`src/rtl/memory1_stage.sv`:
```
// First memory pipeline stage: latches the execute result, checks load/store alignment and
// issues exactly one dcache request per memory instruction before handing off to Memory2.
package memory1_pkg;

    typedef enum logic [1:0] {
        BT_BYTE      = 2'd0,
        BT_HALF_WORD = 2'd1,
        BT_WORD      = 2'd2
    } byte_type_e;

    typedef struct packed {
        logic        valid;
        logic [31:0] pc;
        logic [31:0] inst;
        logic        is_mem;
        logic        is_store;
        byte_type_e  byte_type;
        logic        is_signed;
        logic [31:0] ex_out;
        logic [31:0] st_data;
        logic [4:0]  rd;
        logic        is_wr_rd;
        logic        is_wr_rd_pc_plus4;
        logic [31:0] pc_plus4;
    } execute_memory1_pass_t;

    typedef struct packed {
        logic        valid;
        logic [31:0] pc;
        logic [31:0] inst;
        logic        is_mem;
        logic        is_store;
        byte_type_e  byte_type;
        logic        is_signed;
        logic [1:0]  byte_en;
        logic        excp_ale;
        logic [31:0] ex_out;
        logic [4:0]  rd;
        logic        is_wr_rd;
        logic        is_wr_rd_pc_plus4;
        logic [31:0] pc_plus4;
    } memory1_memory2_pass_t;

    typedef struct packed {
        logic        valid;
        logic [4:0]  idx;
        logic [31:0] data;
    } forward_req_t;

endpackage

module memory1_stage
    import memory1_pkg::*;
(
    input  logic                  clk,
    input  logic                  rst,
    input  logic                  flush,
    input  logic                  next_rdy_in,
    output logic                  rdy_in,
    input  execute_memory1_pass_t pass_in,
    output memory1_memory2_pass_t pass_out,
    output forward_req_t          fwd_req,
    output logic                  dcache_req,
    input  logic                  dcache_ready,
    output logic [31:0]           dcache_addr,
    output logic                  dcache_is_store,
    output logic [3:0]            dcache_wstrb,
    output logic [31:0]           dcache_wdata
);

    typedef enum logic {
        REQ_IDLE,
        REQ_DONE
    } req_state_e;

    req_state_e            state_q, state_d;
    execute_memory1_pass_t instr_q;

    logic [1:0] offset;
    logic       excpAle;
    logic       needReq;
    logic       reqStall;
    logic       m1Flush;
    logic       m1Stall;

    always_ff @(posedge clk) begin
        if (rst) begin
            instr_q.valid <= 1'b0;
        end else if (rdy_in) begin
            instr_q <= pass_in;
        end
    end

    always_ff @(posedge clk) begin
        if (rst) begin
            state_q <= REQ_IDLE;
        end else begin
            state_q <= state_d;
        end
    end

    // DONE remembers that the dcache already took this instruction's request while it is stalled.
    always_comb begin
        offset   = instr_q.ex_out[1:0];
        excpAle  = instr_q.is_mem &
                   (((instr_q.byte_type == BT_HALF_WORD) & offset[0]) |
                    ((instr_q.byte_type == BT_WORD) & (offset != 2'b00)));
        needReq  = instr_q.valid & instr_q.is_mem & ~excpAle & ~flush;
        reqStall = needReq & ~dcache_ready & (state_q == REQ_IDLE);
        m1Flush  = flush | ~instr_q.valid;
        m1Stall  = ~next_rdy_in | reqStall;
        rdy_in   = m1Flush | ~m1Stall;

        dcache_req = 1'b0;
        state_d    = state_q;
        case (state_q)
            REQ_IDLE: begin
                dcache_req = needReq;
                if (needReq & dcache_ready & m1Stall) begin
                    state_d = REQ_DONE;
                end
            end
            REQ_DONE: begin
                if (rdy_in | flush) begin
                    state_d = REQ_IDLE;
                end
            end
            default: state_d = REQ_IDLE;
        endcase
    end

    always_comb begin
        dcache_addr     = instr_q.ex_out;
        dcache_is_store = instr_q.is_store;
        dcache_wstrb    = 4'b0000;
        dcache_wdata    = instr_q.st_data;
        case (instr_q.byte_type)
            BT_BYTE: begin
                if (instr_q.is_store) begin
                    dcache_wstrb = 4'b0001 << offset;
                end
                dcache_wdata = {4{instr_q.st_data[7:0]}};
            end
            BT_HALF_WORD: begin
                if (instr_q.is_store) begin
                    dcache_wstrb = offset[1] ? 4'b1100 : 4'b0011;
                end
                dcache_wdata = {2{instr_q.st_data[15:0]}};
            end
            default: begin
                if (instr_q.is_store) begin
                    dcache_wstrb = 4'b1111;
                end
            end
        endcase
    end

    // A misaligned access must not write the register file, so its forward is suppressed too.
    always_comb begin
        pass_out.valid             = ~m1Flush & ~m1Stall;
        pass_out.pc                = instr_q.pc;
        pass_out.inst              = instr_q.inst;
        pass_out.is_mem            = instr_q.is_mem;
        pass_out.is_store          = instr_q.is_store;
        pass_out.byte_type         = instr_q.byte_type;
        pass_out.is_signed         = instr_q.is_signed;
        pass_out.byte_en           = offset;
        pass_out.excp_ale          = excpAle;
        pass_out.ex_out            = instr_q.ex_out;
        pass_out.rd                = instr_q.rd;
        pass_out.is_wr_rd          = instr_q.is_wr_rd & ~excpAle;
        pass_out.is_wr_rd_pc_plus4 = instr_q.is_wr_rd_pc_plus4;
        pass_out.pc_plus4          = instr_q.pc_plus4;

        fwd_req.valid = instr_q.valid & instr_q.is_wr_rd & ~excpAle;
        fwd_req.idx   = instr_q.rd;
        fwd_req.data  = instr_q.is_wr_rd_pc_plus4 ? instr_q.pc_plus4 : instr_q.ex_out;
    end

endmodule

```
`config.mk`:
```
export PLATFORM = asap7
export DESIGN_NAME = memory1_stage
export DESIGN_NICKNAME = d
export VERILOG_FILES = /design/src/rtl/memory1_stage.sv
export SDC_FILE = /design/constraint.sdc
export NUM_CORES = 1
export LEC_CHECK = 0
export BUFFER_PORTS_ARGS = -buffer_cell BUFx2_ASAP7_75t_R
export CAP_MARGIN = 0
export CORE_MARGIN = 1.2
export CORE_UTILIZATION = 50
export CORNER = TC
export CTS_BUF_LIST = BUFx4_ASAP7_75t_R BUFx8_ASAP7_75t_R
export CTS_CLUSTER_SIZE = 20
export DETAILED_ROUTE_END_ITERATION = 8
export GPL_TIMING_DRIVEN = 0
export HOLD_SLACK_MARGIN = 15.0
export PLACE_DENSITY = 0.84
export SLEW_MARGIN = 20
export SYNTH_ARGS = -nofsm -noshare
export SYNTH_HDL_FRONTEND = slang
export SYNTH_SLANG_ARGS = --single-unit
```
`constraint.sdc`:
```
# times in ps, capacitances in fF
create_clock -name clk -period 400 [get_ports clk]
set_input_delay 20 -clock clk [delete_from_list [all_inputs] [get_ports clk]]
set_output_delay 20 -clock clk [all_outputs]
set_load 5 [all_outputs]
```
* After elaboration in Yosys (flattened, before gate mapping) *
Index checks and enable logic that the tools add are counted.

cells by class
  equality and inequality tests = 2
  bitwise gates (word level) = 28
  shift-type cells = 1
  muxes and demuxes = 11
  reductions and logical operators = 3

operators with widths
  operator             number
  $pmux 32 s2          1
  $mux 32              1
  $mux 4               4
  $and 1x1->1          14
  $not 1->1            9
  $pmux 4 s2           1
  $or 1x1->1           5
  $shl 1x2->4 const A  1
  $mux 1               3
  $eq 2x1->1 const B   1
  $eq 2x2->1 const B   1
  $logic_not 2->1      1
  $pmux 1 s2           1
  $reduce_and 2->1     1
  $reduce_bool 2->1    1

word-level totals
  input port bits = 178
  output and inout port bits = 253
  bits in registers = 174
  word-level logic and storage cells = 59

* Depth between registers and ports, before layout *
Gate-level depths: netlist of run 1.

  word-level depth = 15
  depth in mapped cells = 7

* Worst setup path before layout of run 1 *
OpenSTA, ideal clock, no wires.

  kind = register -> register
  start point = register instr_q (netlist bit dcache_addr[0])
  end point = register instr_q (netlist bit pass_out[75])
  cell stages (with the launch flop) = 8
  slack = 108.4 ps
  library setup time = 20.0 ps
  clock period less this slack = 291.6 ps
  path buffers = 2
  arrival time = 271.5 ps
  data required time = 380.0 ps
  cells stage by stage = DFFHQNx1 > INVx2 > OA211x2 > OR3x1 > OAI21x1 > BUFx6f > BUFx3 > AO21x1

between the ends
  cells in the longest elaborated chain, start to end = 13
  elaborated cells between the ends (all ways) = 14

ends and longest elaborated chain
  what                          line  RTL
  start, declared               77    execute_memory1_pass_t instr_q;
  start signal, assigned        90    instr_q <= pass_in;
  $reduce_bool 2->1             107   ((instr_q.byte_type == BT_WORD) & (offset != 2'b00)));
  $and 1x1->1                   107
  $or 1x1->1 *                  106   (((instr_q.byte_type == BT_HALF_WORD) & offset[0]) |
  $and 1x1->1 *                 105   excpAle = instr_q.is_mem &
  $not 1->1 *                   108   needReq = instr_q.valid & instr_q.is_mem & ~excpAle & ~flush;
  $and 1x1->1 * (2 in series)   108
  $and 1x1->1 * (2 in series)   109   reqStall = needReq & ~dcache_ready & (state_q == REQ_IDLE);
  $or 1x1->1 *                  111   m1Stall = ~next_rdy_in | reqStall;
  $not 1->1 *                   112   rdy_in = m1Flush | ~m1Stall;
  $or 1x1->1 *                  112
  $reduce_and 2->1 (no line) *  -

Mark *: on every way between the ends. The rest lies on a longest branch, timed or not.
A chain may end at the register's enable or synchronous reset.

* Worst setup path in the final report of run 1 *
  start point = register instr_q (netlist bit pass_out[75])
  end point = output port dcache_wdata[15]

between the ends
  cells in the longest elaborated chain, start to end = 2
  elaborated cells between the ends (all ways) = 3

ends and longest elaborated chain
  what                                                  line  RTL
  $eq 2x1->1 / $logic_not 2->1 (equally long branches)  137   case (instr_q.byte_type)
  $pmux 32 s2 *                                         137
  end, declared                                         68    output logic [31:0] dcache_wdata

Marked as above.

==> impl_results.md, run 1 <==
- Routed WL per cell: 2.27 um
- Dpl hpwl: approximately 2800 um
- Seq pwr share: 35.2%
- Primary FF master, synth: DFFHQNx1
- Slew of the pin with the lowest slew margin: 87.0 ps
- Fill count: about 700
- Num rows: 56
- Worst vdd ir: ~3.8 mV
- P_leak: between 150 and 200 nW
- Post-synthesis sequential area ratio: 42.1%
- Sw power: about 0.65 mW
- Nets@finish: 2,238
- Die extent in x: about 18 um
- First-pass GRT wire length: 6170 um
- Netlist Area Pre-Place: roughly 120 um^2
- Min cycle time layout: about 370 ps
- M2 WL: 1370 um
- Post-synthesis cell type count: 20
- Hold buffers post-CTS: roughly 330
- Remaining Overflow, GRT: 0
- Num CTS Buffers: 17
- Area Growth Syn to Fin: 65.1%
- Drt drc: 0
- CTS tree: built
- RSZ-0062 raised after global routing: no
- Most frequent cells in the layout: BUFx2 (1,189), AO21x1 (182), INVx1 (174), DFFHQNx1 (174), AND2x2 (171)
- GR peak layer: M3
- Synth Net Count: between 1,000 and 1,500
- Vias in the first global route: roughly 12,000
- Commonest non-fill, non-tap cell in the layout: BUFx2
- Mapped Cells: 1,081
- Family with the most delay on the worst path: buffers and inverters
- Global Route Usage Sum: 15.1%
- Fin Clk Skew: 6.95 ps
- Worst slew margin: 72.8%
- FFs w/ async S/R, synth: 0%
- M4 WL post-DR: 714 um
- GP Congestion: 0.578
- Crit-path cells: BUFx2 -> NAND2x1 -> BUFx2 -> NAND2x1 -> OA21x2 -> BUFx2
- Total clock sinks: 174
- Vias per cell: 6.22
- Vias: between 10,000 and 15,000
- CP most frequent cell: BUFx2
- CP Launch Type: register
- CP Data Arrival Time: ~350 ps
- Die ar.: 321 um^2
- Share of post-route cells with drive strength above 1: a little under three quarters
- # setup viols final: 0
- Mean post-synth cell area: 0.112 um^2
- Endpoints failing hold: 0
- Synth Register Bits: 174
- Comb power frac: between 40 and 50%
- GR Util M3: between 30% and 40%
- Number of H-tree levels: 4
- Sw Ratio: 37.2%
- Int Pwr: 1.09 mW
- Initial DRC count: 252
- Hold_ws: 24.8 ps
- Critical Path RT: 380 ps
- Initial Util: 51.6%
- Pwr Density: 8720 nW/um^2
- CP Capture Type: output port
- Worst min path class: in2reg
- Setup bufs post-CTS: 0
- Clock Latency Late Sink: 81 ps
- Largest net degree at the start of global routing: 17
- Drt total wl: slightly below 5000 um
- GR Util M2: 27.9%
- Die Y-Extent: roughly 18 um
- Setup Crit Path Kind: reg2out
- Reg clk slew, reported paths: 23 ps
- Clock buffer depth: 2
- Synth warn: 1
- Clock share of power: roughly 22%
- # diodes: 0
- Total iterations of the first detailed-routing run: 4
- CP max FO: 10
- Fmax: ~2.7 GHz
- Worst path bufs/invs: 3
- Status: complete, no violations
- Max Cap Viol: 0
- Final Max Slew Viols: 0
- Io pins: 431
- Final worst path period share: between 90 and 100%
- CP max stage delay: 61 ps
- PortBufs: 430
- Area of the core: 234 um^2
- Post-route setup TNS: 0 ps
- M3 wire len: 2530 um
- GR Util M4: 7.75%
- DRT antenna net count: 0
- Clock root buffer: BUFx4
- CP max-delay cell: DFFHQNx1
- Resized Gates After CTS: 0
[power groups by stage]
stage	clock network [mW]	logic [mW]	registers, mW
after detailed placement	0	0.622	0.626
after floorplan	0	0.451	0.623
after global placement	0	0.618	0.625
final	0.385	0.740	0.612
after global routing	0.395	0.760	0.614
after CTS	0.379	0.681	0.608
[per-stage QoR]
step	total power [mW]	worst slack (ps)	util, %	instance area [um^2]	cells
finish	1.74	26.2	85.3	199	2185
detailed placement	1.25	52.0	66.5	155	1623
global placement	1.24	54.1	66.5	155	1623
floorplan	1.07	108	-	121	1081
global route	1.77	18.5	85.3	199	2185
CTS	1.67	33.7	79.1	185	1989
[sequential cells by signal, indices dropped and copies added (netlist names)]
signal	cells
dcache_is_store	1
state_q	1
fwd_req	5
pass_out	101
instr_q	34
dcache_addr	32
[cell usage after synthesis, types with 2 or more instances]
library cell,n,area [um^2]
AND3x1,2,0.175
BUFx3,9,0.787
OA21x2,55,5.61
OAI21x1,2,0.233
NOR2x1,3,0.262
INVx2,2,0.117
AO21x1,182,15.9
INVx1,174,7.61
BUFx2,229,16.7
NAND2x1,58,5.07
AOI21x1,3,0.350
OA211x2,10,1.17
DFFHQNx1,174,50.7
OR3x1,2,0.175
AND2x2,171,15.0
[worst register-to-register path: stages, from the launching register on]
cell	delay, ps
DFFHQNx1	71
INVx2	30
OA211x2	45
OR3x1	43
OAI21x1	50
BUFx6f	39
BUFx3	35
AO21x1	31
[logic make-up after synthesis]
kind of cell,after synthesis,share of synthesized area [%]
AND/OR/NAND/NOR,238,17.3
flip-flops,174,42.1
buffers and inverters,415,21.0
AO/OA/AOI/OAI,254,19.6
[worst paths after layout]
check | from | end | slack (ps) | depth (start not counted)
max | pass_out[75] | dcache_wdata[15] | 26 | 6
min | pass_in[49] | instr_q[49] | 25 | 6
max reg2reg | dcache_addr[1] | pass_out[87] | 44 | 7
min reg2reg | pass_out[79] | pass_out[79] | 66 | 2
[metal layers]
layer  up-vias  share of wire, %
M1        5072                 -
M2        6828                28
M3        1340                51
M4         350                14
M5           2               7.0
M6           0                 0
M7           -                 0
[final cells by class]
type	instances	area [um^2]	area share (%)
buffer	239	17.6	8.85
clock buffer	19	3.11	1.56
clock inverter	13	2.13	1.07
inverter	176	7.73	3.88
multi-input combinational	492	44.5	22.4
sequential	174	50.7	25.5
tap	112	3.27	1.64
timing repair buffer	960	70.0	35.2
(Power assumes the default switching activity.)
==> run 2: changes to the inputs <==
--- a/config.mk
+++ b/config.mk
@@ -10,7 +10,7 @@
 export CORE_MARGIN = 1.2
 export CORE_UTILIZATION = 50
 export CORNER = TC
-export CTS_BUF_LIST = BUFx4_ASAP7_75t_R BUFx8_ASAP7_75t_R
+export CTS_BUF_LIST = BUFx2_ASAP7_75t_R
 export CTS_CLUSTER_SIZE = 20
 export DETAILED_ROUTE_END_ITERATION = 8
 export GPL_TIMING_DRIVEN = 0
==> run 2 against run 1 <==
  * Power fell by 1.1%
  * Critical endpoint is now fwd_req[37]
  * Worst hold slack got worse by 3.9 ps
  * Clock power shrank 25%
  * Combinational power is 11% higher
  * Die area did not move
  * Register-to-register slack got worse by 19 ps
  * Largest cell class unchanged
  * Clock-buffer cell count unchanged
  * Global-route usage increased by 0.57 points
==> impl_results.md, run 2 (synthesis gave the netlist of run 1 again) <==
- Remaining Overflow, GRT: 0
- Post-route setup TNS: 0 ps
- Critical Path RT: 380 ps
- Min cycle time layout: ~380 ps
- Largest net degree at the start of global routing: 17
- Worst min path class: in2reg
- Final Max Slew Viols: 0
- Num CTS Buffers: 17
- Reg clk slew, reported paths: 59 ps
- Dpl hpwl: 2760 um
- Clock buffer depth: 2
- Final worst path period share: 95.5%
- CP Launch Type: register
- Reg2Reg Depth: 8
- Hold path start: pass_in[162]
- Initial DRC count: 258
- PortBufs: 430
- Fin Clk Skew: 9.87 ps
- Die Y-Extent: about 18 um
- Vias per cell: 6.45
- Setup Crit Path Kind: reg2out
- CP max stage delay: 76 ps
- Most frequent cells in the layout: BUFx2 (1,387), AO21x1 (182), INVx1 (174), DFFHQNx1 (173), AND2x2 (171)
- Hold_ws: 20.9 ps
- Vias: 15,300
- Global Route Usage Sum: 15.7%
- Total iterations of the first detailed-routing run: 4
- Register-to-register setup slack: 26 ps
- First-pass GRT wire length: 6360 um
- Crit-path cells: INVx2 -> OA211x2 -> OA21x2 -> BUFx2 -> OR3x1 -> INVx1 -> BUFx2
- Share of post-route cells with drive strength above 1: 73.3%
- Die extent in x: roughly 18 um
- CTS tree: built
- Origin of the critical flop-to-flop path: dcache_addr[1]
- Num rows: 56
- Clock Latency Late Sink: approximately 92 ps
- Number of H-tree levels: 4
- Vias in the first global route: 11,900
- CP max FO: 7
- Initial Util: 51.6%
- Max Cap Viol: 0
- CP Capture Type: output port
- # setup viols final: 0
- Max reg flops: roughly 100
- Worst Hold Depth: 7
- Drt total wl: 5840 um
- Worst vdd ir: 3.72 mV
- CP max-delay cell: DFFHQNx1
- Die ar.: 321 um^2
- Nets@finish: about 2,400
- Area of the core: 234 um^2
- CP most frequent cell: BUFx2
- Clock root buffer: BUFx2
- Commonest non-fill, non-tap cell in the layout: BUFx2
- Fmax: 2.62 GHz
- Hold EP: pass_out[133]
- GP Congestion: 0.578
- Routed WL per cell: 2.47 um
- P_leak: 187 nW
- CP Data Arrival Time: 362 ps
- Pwr Density: slightly above 8000 nW/um^2
- Slew of the pin with the lowest slew margin: about 86 ps
- Status: complete, no violations
- Drt drc: 0
- DRT antenna net count: 0
- Io pins: 431
- Endpoints failing hold: 0
- Power Total: approximately 1.7 mW
- RSZ-0062 raised after global routing: no
- Reg2reg end: instr_q[42]
- Area Growth Syn to Fin: 74.7%
- # diodes: 0
- Total clock sinks: 174
- Worst slew margin: roughly 73%
run 2: cell types whose count changed in the layout (fill, tap and decap cells not counted), sizes merged:
cell / before / now
BUF: 1218 / 1399
run 2: how the worst max path moves through the flow:
stage,end,startpoint,depth (start not counted)
floorplan,pass_out[75],dcache_addr[0],7
global placement,pass_out[80],dcache_addr[1],7
detailed placement,pass_out[85],dcache_addr[1],7
CTS,fwd_req[37],dcache_addr[1],7
global route,fwd_req[37],dcache_addr[1],7
finish,fwd_req[37],dcache_addr[1],7
run 2: layout make-up:
| type | count | area [um^2] |
|---|---|---|
| clock inverter | 13 | 2.13 |
| timing repair buffer | 1141 | 83.2 |
| clock buffer | 19 | 1.39 |
| tap | 112 | 3.27 |
| fill | 660 | 22.9 |
| multi-input combinational | 492 | 44.6 |
| inverter | 176 | 7.73 |
| buffer | 239 | 17.6 |
| sequential | 174 | 50.8 |
run 2: repair_timing:
action	CTS	global route
setup endpoints to repair	0	3
endpoints found under the hold margin	174	96
setup buffers	0	2
hold buffers	334	375
gates resized for setup	0	2
run 2: metal layers:
layer / track usage [%] / share of wire [%] / vias up / wire, um
M7: 0 / 0.10 / - / 6
M6: 0 / 0 / 4 / 0
M5: 6.22 / 8.2 / 4 / 477
M4: 8.06 / 15 / 436 / 894
M3: 33.7 / 50 / 1748 / 2950
M2: 28.6 / 26 / 7626 / 1510
M1: - / - / 5434 / -
run 2: per-stage QoR:
stage	util [%]	std cells	setup WS [ps]	instance area, um^2
final	90.2	2366	17.9	211
after global placement	66.5	1623	54.1	155
after CTS	78.4	1989	16.0	183
after detailed placement	66.5	1623	52.0	155
after global routing	90.2	2366	5.18	211
after floorplan	-	1081	108	121
run 2: power breakdown:
group,internal [mW],switching [mW],leakage [nW],total [mW]
sequential,0.578,0.0329,40.0,0.611
clock,0.0691,0.218,2.87,0.287
combinational,0.388,0.430,144,0.818
run 2: critical path, delay by kind of cell (launching register included):
family | cells | cell delay (ps)
AND/OR/NAND/NOR | 1 | 32
AO/OA/AOI/OAI | 2 | 69
buffers and inverters | 4 | 91
flip-flops | 1 | 76
